**src/rtl/serial_subtractor.sv**
```systemverilog
`default_nettype none
// ============================================================================
// Module   : serial_subtractor
// Purpose  : Bit-serial LSB-first a - b - bin over WIDTH cycles, start/done
//            handshake. Define ADD_MODE_EN for the optional sub/add select.
// Revision : 1.0 - initial release
// ============================================================================
module serial_subtractor #(
   parameter int WIDTH = 8
) (
   input  logic             clk,
   input  logic             rst_n,
   input  logic             start,
   input  logic [WIDTH-1:0] a,
   input  logic [WIDTH-1:0] b,
   input  logic             bin,
`ifdef ADD_MODE_EN
   input  logic             sub,
`endif
   output logic             busy,
   output logic             done,
   output logic [WIDTH-1:0] diff,
   output logic             bout
);

   localparam int CW = (WIDTH > 2) ? $clog2(WIDTH) : 1;
   localparam logic [CW-1:0] c_LAST = CW'(WIDTH - 1);

   typedef enum logic [1:0] {
      IDLE  = 2'd0,
      SHIFT = 2'd1,
      DONE  = 2'd2
   } state_t;

   state_t           r_state;
   state_t           w_state_nxt;
   logic [WIDTH-1:0] r_sa;
   logic [WIDTH-1:0] r_sb;
   logic             r_br;
   logic [CW-1:0]    r_cnt;
   logic [WIDTH-1:0] r_diff;
   logic             r_bout;
   logic             w_accept;
   logic             w_last;
   logic             w_d;
   logic             w_br_nxt;
   logic             w_br_sub;

   assign w_accept = (r_state == IDLE) && start;
   assign w_last   = (r_cnt == c_LAST);
   assign w_d      = r_sa[0] ^ r_sb[0] ^ r_br;
   assign w_br_sub = (~r_sa[0] & r_sb[0]) | (~(r_sa[0] ^ r_sb[0]) & r_br);

`ifdef ADD_MODE_EN
   logic r_sub;
   logic w_cy_add;

   assign w_cy_add = (r_sa[0] & r_sb[0]) | (r_br & (r_sa[0] ^ r_sb[0]));
   assign w_br_nxt = r_sub ? w_br_sub : w_cy_add;

   always_ff @(posedge clk or negedge rst_n) begin
      if (!rst_n) begin
         r_sub <= 1'b1;
      end else if (w_accept) begin
         r_sub <= sub;
      end
   end
`else
   assign w_br_nxt = w_br_sub;
`endif

   always_ff @(posedge clk or negedge rst_n) begin
      if (!rst_n) begin
         r_state <= IDLE;
      end else begin
         r_state <= w_state_nxt;
      end
   end

   always_comb begin
      w_state_nxt = r_state;
      case (r_state)
         IDLE:    if (start)  w_state_nxt = SHIFT;
         SHIFT:   if (w_last) w_state_nxt = DONE;
         DONE:    w_state_nxt = IDLE;
         default: w_state_nxt = IDLE;
      endcase
   end

   // Operands, borrow and result share one register block so the start
   // capture and the per-bit shift can never both update them.
   always_ff @(posedge clk or negedge rst_n) begin
      if (!rst_n) begin
         r_sa   <= '0;
         r_sb   <= '0;
         r_br   <= 1'b0;
         r_cnt  <= '0;
         r_diff <= '0;
         r_bout <= 1'b0;
      end else if (w_accept) begin
         r_sa   <= a;
         r_sb   <= b;
         r_br   <= bin;
         r_cnt  <= '0;
         r_diff <= '0;
         r_bout <= 1'b0;
      end else if (r_state == SHIFT) begin
         r_sa   <= {1'b0, r_sa[WIDTH-1:1]};
         r_sb   <= {1'b0, r_sb[WIDTH-1:1]};
         r_br   <= w_br_nxt;
         r_cnt  <= r_cnt + CW'(1);
         r_diff <= {w_d, r_diff[WIDTH-1:1]};
         if (w_last) begin
            r_bout <= w_br_nxt;
         end
      end
   end

   assign busy = (r_state != IDLE);
   assign done = (r_state == DONE);
   assign diff = r_diff;
   assign bout = r_bout;

endmodule
`default_nettype wire

```
**config.mk**
```make
export PLATFORM = asap7
export DESIGN_NAME = serial_subtractor
export DESIGN_NICKNAME = d
export VERILOG_FILES = /design/src/rtl/serial_subtractor.sv
export SDC_FILE = /design/constraint.sdc
export NUM_CORES = 1
export LEC_CHECK = 0
export BUFFER_PORTS_ARGS = -buffer_cell BUFx4_ASAP7_75t_R
export CORE_ASPECT_RATIO = 1.25
export CORE_MARGIN = 1
export CORE_UTILIZATION = 55
export CORNER = BC
export CTS_CLUSTER_SIZE = 16
export DETAILED_ROUTE_END_ITERATION = 16
export HOLD_SLACK_MARGIN = 5.0
export PLACE_DENSITY_LB_ADDON = 0.12
export SETUP_SLACK_MARGIN = 50.0
export SLEW_MARGIN = 20
export SYNTH_ARGS = -nofsm -noshare
export SYNTH_HDL_FRONTEND = slang
export SYNTH_SLANG_ARGS = --single-unit
```
**constraint.sdc**
```tcl
# times in ps, capacitances in fF
create_clock -name clk -period 230 [get_ports clk]
set_input_delay 46 -clock clk [delete_from_list [all_inputs] [get_ports clk]]
set_output_delay 46 -clock clk [all_outputs]
set_load 1 [all_outputs]
```
==> metrics.md, run 1 <==
| Metric | Value |
|---|---|
| Core area | `37.9 µm²` |
| Clock tree from TritonCTS | `done` |
| Detailed placement HPWL | `286 µm` |
| Peak Freq | `5610 MHz` |
| RSZ-0062 raised after global routing | `true` |
| First-pass GRT wire length | `675 µm` |
| Total Power | `0.000955 W` |
| Worst IR Drop VDD | `15.3 mV` |
| Worst-path fanout max | `22` |
| IO Count | `31` |
| DRT Wirelength | `409 µm` |
| Outcome | `complete, no violations` |
| Final ANT Viol Nets | `0` |
| Fin crit share | `77.5%` |
| Worst Max-Slew Pin Slew | `57.7 ps` |
| Slowest Stage Delay on Critical Path | `49 ps` |
| Crit-path leading delay family | `buffers and inverters` |
| Detailed Route Iter0 Violations | `42` |
| Die Wd | `7.66 µm` |
| Slowest cell on crit path | `DFFASRHQNx1` |
| Final setup fails | `0` |
| Vias | `1645` |
| CP Cell Sequence | `BUFx3, BUFx6f, AND3x4, INVx1, AO32x1` |
| Area grow syn2layout | `31.1%` |
| WS Path Type | `reg -> reg` |
| Clock skew | `3.26 ps` |
| Leading area contributor after synthesis | `DFFASRHQNx1` |
| CP arrival | `201 ps` |
| Die Y-Extent | `9.07 µm` |
| Largest net degree at the start of global routing | `32` |
| YS warnings | `1` |
| Max_slew headroom | `82.0%` |
| Die area | `69.5 µm²` |
| Final Hold Violating Endpoints | `0` |
| Final GP Congestion | `0.492` |
| Worst-skew pair later-pin latency | `37 ps` |
| Max-Cap Viols | `0` |
| CTS max path bufs | `2` |
| Placed Cells | `250` |
| CTS HTree Levels | `2` |
| Internal power | `0.000632 W` |
| DR pass1 iterations | `4` |
| N_diodes | `0` |
| CP startpoint kind | `flip-flop` |
| Post-Syn Area per Cell | `0.150 µm²` |
| CP Depth | `5` |
| Synth area leaders | `DFFASRHQNx1 53%, AO32x1 12%, INVx1 7.0%` |
| Clock Sinks | `31` |
| Wire per inst | `1.54 µm` |
| Final min period | `178 ps` |
| Switching power | `0.000323 W` |
| Hold crit path type | `in -> async` |
| Vias per inst | `6.21` |
| Initial Util | `58.0%` |
| Data required time of the worst path | `253 ps` |
| Sequential share of power | `36.2%` |
| P per Cell Area | `33100 nW/µm²` |
| Vias in the first global route | `1581` |
| Clock power frac | `14.7%` |
| Most frequent cells in the layout | `34 x INVx1, 31 x DFFASRHQNx1, 31 x TIEHIx1` |
| Flops & latches, synth | `31` |
| Leak | `13.3 nW` |
| Gr usage total | `7.54%` |
| Commonest non-fill, non-tap cell in the layout | `INVx1` |
| Cell count after synthesis | `147` |
| Comb power frac | `49.1%` |
| Worst Reg2Reg Path Length in Cells | `5` |
| Num CTS Buffers | `5` |
| Post-CTS Hold Fix Bufs | `0` |
| Post-synthesis simple-gate area fraction | `5.37%` |
| Netlist cell types | `24` |
| Mapped cell area | `22.0 µm²` |
| Nets | `235` |
| Element type at the critical path end | `flip-flop` |
| GR Overflow Total | `0` |
| Adder-Cell Fraction of Synth Area | `0.928%` |
| IO buf count | `30` |
| Clock transition at path regs | `22 ps` |
| Fraction of synthesized cell area in xor and xnor cells | `0%` |
| Buf+Inv Stages, Crit Path | `3` |
| Cell Count, Final, Fillers Out | `265` |
| Top cell type's share of synthesized area | `53.4%` |
| Max Slew Vio Count | `0` |
| TNS Setup | `0 ps` |
| Clock Tree Root | `BUFx2` |
| Post-synthesis compound-gate area fraction | `28.5%` |
| Fraction of layout cells with a size suffix above 1 | `32.1%` |
| Sw frac | `33.8%` |
| FP Rows | `25` |
| Combinational family with the most area after synthesis | `compound AO/OA/AOI/OAI gates` |
| Remaining DRCs | `0` |
| Share of the yosys chip area belonging to registers | `53.4%` |
cells in the mapped netlist, drive strengths merged:
cell and number:
AND2 2, AND3 4, AND4 1, AO21 18, AO22 1, AO221 1, AO31 1, AO32 22
AOI211 2, BUF 11, DFFASRHQN 31, FA 1, INV 35, NAND2 1, NOR2 2, OA21 8
OA211 1, OA22 1, OAI21 1, OR3 2, TIEHI 1
logic make-up (layout without fill, tap and decap cells):
| logic type | after synthesis | after routing |
|---|---|---|
| AOI/OAI and AO/OA | 56 | 56 |
| other | 1 | 31 |
| and+or+nand+nor | 12 | 12 |
| DFF | 31 | 31 |
| adders and majority gates | 1 | 1 |
| buffers and inverters | 46 | 84 |
worst reg2reg max path: stages (launching register included):
cell	delay, ps
DFFASRHQNx1	49
BUFx3	21
BUFx6f	13
AND3x4	29
INVx1	27
AO32x1	26
what timing repair did:
| action | CTS | global route |
|---|---|---|
| gates resized for setup | 2 | 3 |
| hold endpoints to repair | 0 | 0 |
| endpoints found under the setup margin | 13 | 3 |
| pin swaps | 1 | 1 |
| setup buffers | 6 | 1 |
path summary, 6_finish.rpt:
path                                end  startpoint  slack, ps
worst max-delay path            diff[1]  r_state[1]         52
worst min-delay path            diff[3]       rst_n         18
worst max register to register  diff[1]  r_state[1]         52
worst min register to register  r_sa[4]     r_sa[4]         49
max in group asynchronous       r_sa[4]       rst_n        198
min in group clk                r_sb[7]        b[7]         26
registers in the layout, indices dropped and copies added, names as in the netlist:
register	cells
r_br	1
r_sb	8
r_sa	8
bout	1
diff	8
r_state	2
r_cnt	3
routing by layer:
metal | track usage [%] | part of all wire (%) | vias to the layer above | wire length [µm]
M1 | - | - | 610 | -
M2 | 15.0 | 30 | 885 | 124
M3 | 15.7 | 52 | 131 | 214
M4 | 2.98 | 12 | 19 | 51
M5 | 3.10 | 4.4 | 0 | 18
M6 | 0 | 0 | 0 | 0
M7 | 0 | 0 | - | 0
metrics by stage:
stage	hold slack [ps]	area (µm²)	setup WS (ps)	util (%)
2_1_floorplan	29.1	23.3	85.0	-
3_3_place_gp	47.7	27.2	49.0	71.7
3_5_place_dp	48.0	27.2	46.3	71.7
4_1_cts	18.0	28.6	49.7	75.6
5_1_grt	16.4	28.8	46.0	76.1
6_report	17.6	28.8	51.8	76.1
power by group through the flow:
stage | Clock (W) | Sequential [W] | Combinational [W]
after global routing | 0.000148 | 0.000350 | 0.000486
final | 0.000141 | 0.000346 | 0.000469
after detailed placement | 0 | 0.000352 | 0.000438
after CTS | 0.000142 | 0.000345 | 0.000466
after global placement | 0 | 0.000350 | 0.000432
after floorplan | 0 | 0.000346 | 0.000357
layout make-up:
class	count	area, µm²
clock buffer	8	0.787
fill	200	9.07
inverter	35	1.55
multi-input combinational	69	7.71
sequential	31	11.8
tap	50	1.46
tie	31	1.36
timing repair buffer	41	4.23
No activity file was read; power rests on OpenSTA's default activity.
==> inputs of run 2 (changes only) <==
clock period = 170 ps   (was 230 ps; I/O delays follow)
==> run 2 against run 1 <==
Compared with the run above:
- count of clock-buffer cells in the layout did not move
- via count is 11% higher
- sequential share of layout area shrank 4.9 points
- global-route usage increased by 1.7 points
- design area up 14%
- core utilization is 10 points higher
- first-iteration DRC count is 19% lower
- critical path type is now reg -> out
- critical endpoint is now busy
- largest power group unchanged
==> metrics.md, run 2 (same netlist as run 1, synthesis figures left out) <==
| Metric | Value |
|---|---|
| Wire per inst | `1.73 µm (+12%)` |
| Worst-path fanout max | `5 (-77%)` |
| CP Cell Sequence | `BUFx3, NAND2x1, BUFx4f` |
| DRT Wirelength | `514 µm (+26%)` |
| Final GP Congestion | `0.493 (+0.31%)` |
| Final Hold Violating Endpoints | `0 (unchanged)` |
| Slowest cell on crit path | `DFFASRHQNx1` |
| Peak Freq | `5970 MHz` |
| Largest net degree at the start of global routing | `32 (unchanged)` |
| Worst Reg2Reg Path Length in Cells | `6 (+1)` |
| Vias per inst | `6.12 (-1.4%)` |
| Die Wd | `7.66 µm (unchanged)` |
| Area grow syn2layout | `49.0%` |
| Vias | `1818 (+11%)` |
| Data required time of the worst path | `136 ps (-117 ps)` |
| GR Overflow Total | `0 (unchanged)` |
| CP startpoint kind | `flip-flop` |
| Initial Util | `58.0% (unchanged)` |
| Max_slew headroom | `78.2% (-3.8 points)` |
| R2R setup slack | `10 ps (-42 ps)` |
| Worst reg2reg endpoint | `bout` |
| Commonest non-fill, non-tap cell in the layout | `INVx1` |
| CTS max path bufs | `2 (unchanged)` |
| Die Y-Extent | `9.07 µm (unchanged)` |
| Most frequent cells in the layout | `32 x INVx1, 31 x DFFASRHQNx1, 31 x TIEHIx1` |
| Final setup fails | `0 (unchanged)` |
| Worst Max-Slew Pin Slew | `69.8 ps (+12.1 ps)` |
| Fin crit share | `98.6%` |
| Detailed placement HPWL | `289 µm (+0.98%)` |
| Worst-skew pair later-pin latency | `37 ps (about the same)` |
| Max Slew Vio Count | `0 (unchanged)` |
| Leak | `18.2 nW (+37%)` |
| CP arrival | `134 ps (-67 ps)` |
| Reg-to-reg startpoint | `r_state[1]` |
| Outcome | `complete, no violations` |
| Hold crit path type | `in -> async` |
| Fin area | `32.8 µm² (+14%)` |
| IO Count | `31 (unchanged)` |
| Clock skew | `2.95 ps (-0.305 ps)` |
| First-pass GRT wire length | `797 µm (+18%)` |
| Clock Sinks | `31 (unchanged)` |
| Clock tree from TritonCTS | `done` |
| Clock transition at path regs | `20 ps (-2 ps)` |
| Num CTS Buffers | `5 (unchanged)` |
| FP Rows | `25 (unchanged)` |
| Core area | `37.9 µm² (unchanged)` |
| IO buf count | `30 (unchanged)` |
| TNS Setup | `0 ps (unchanged)` |
| Final ANT Viol Nets | `0 (unchanged)` |
| WS Path Type | `reg -> out` |
| Worst IR Drop VDD | `20.5 mV (+34%)` |
| RSZ-0062 raised after global routing | `true` |
| N_diodes | `0 (unchanged)` |
| Element type at the critical path end | `output port` |
| Slowest Stage Delay on Critical Path | `48 ps (about the same)` |
| Remaining DRCs | `0 (unchanged)` |
| CTS HTree Levels | `2 (unchanged)` |
| Buf+Inv Stages, Crit Path | `2 (-1)` |
| Max-Cap Viols | `0 (unchanged)` |
| Vias in the first global route | `1685 (+6.6%)` |
| Crit-path leading delay family | `flip-flops` |
| DR pass1 iterations | `2 (-2)` |
| Die area | `69.5 µm² (unchanged)` |
| P per Cell Area | `45900 nW/µm² (+39%)` |
| Clock Tree Root | `BUFx2` |
| Final min period | `168 ps` |
| Nets | `267 (+14%)` |
| Gr usage total | `9.29% (+1.7 points)` |
| Detailed Route Iter0 Violations | `34 (-19%)` |
| Fraction of layout cells with a size suffix above 1 | `42.1% (+10 points)` |
| DP Area | `27.4 µm² (+0.70%)` |
-- run 2: cell count changes in the layout (fill, tap and decap cells not counted), sizes merged --
cell | before | now
AND3 | 4 | 6
INV | 35 | 36
BUF | 49 | 78
-- run 2: per-layer routing --
layer,routed length [µm],GRT usage (%)
M7,0,0
M6,0,0
M5,22,3.34
M4,64,3.64
M3,274,19.9
M2,152,18.2
-- run 2: worst max path at each step --
stage,startpoint,endpoint,slack (ps),depth (start not counted)
3_3_place_gp,r_state[1],r_cnt[1],14,3
3_5_place_dp,r_state[1],r_cnt[1],12,3
2_1_floorplan,r_state[1],r_sb[3],34,5
5_1_grt,r_state[1],done,-0.9,3
6_report,r_state[0],busy,2,3
4_1_cts,r_state[1],done,6,3
-- run 2: final cells by class --
cell class              count  area (µm²)
tie cells                  31        1.36
clock buffers               8       0.744
flip-flops and latches     31        11.8
multi-input cells          71        8.19
repair inverters            1      0.0875
well taps                  50        1.46
fillers                   148        5.12
inverters                  35        1.62
repair buffers             70        7.58
-- run 2: metrics by stage --
stage	total power, W	hold WS [ps]	cells	util (%)	worst slack, ps
floorplan	0.000959	17.1	177	-	33.9
global placement	0.00106	45.0	252	72.2	14.5
detailed placement	0.00108	45.5	252	72.2	12.4
CTS	0.00145	12.2	290	84.3	6.12
global route	0.00155	9.94	297	86.5	-0.870
finish	0.00151	12.4	297	86.5	2.42
-- run 2: where the power goes --
part	internal (W)	switching, W
combinational	0.000498	0.000354
clock	0.0000938	0.0000928
sequential	0.000409	0.0000588
total	0.00100	0.000505
-- run 2: repair_timing --
item                                    4_1_cts  5_1_grt
setup buffers                                22        6
gates cloned                                  7        1
endpoints found under the hold margin         2        0
hold buffers                                  1        0
resized for setup                            43        7
endpoints found under the setup margin       42       42
pin swaps                                    20        2
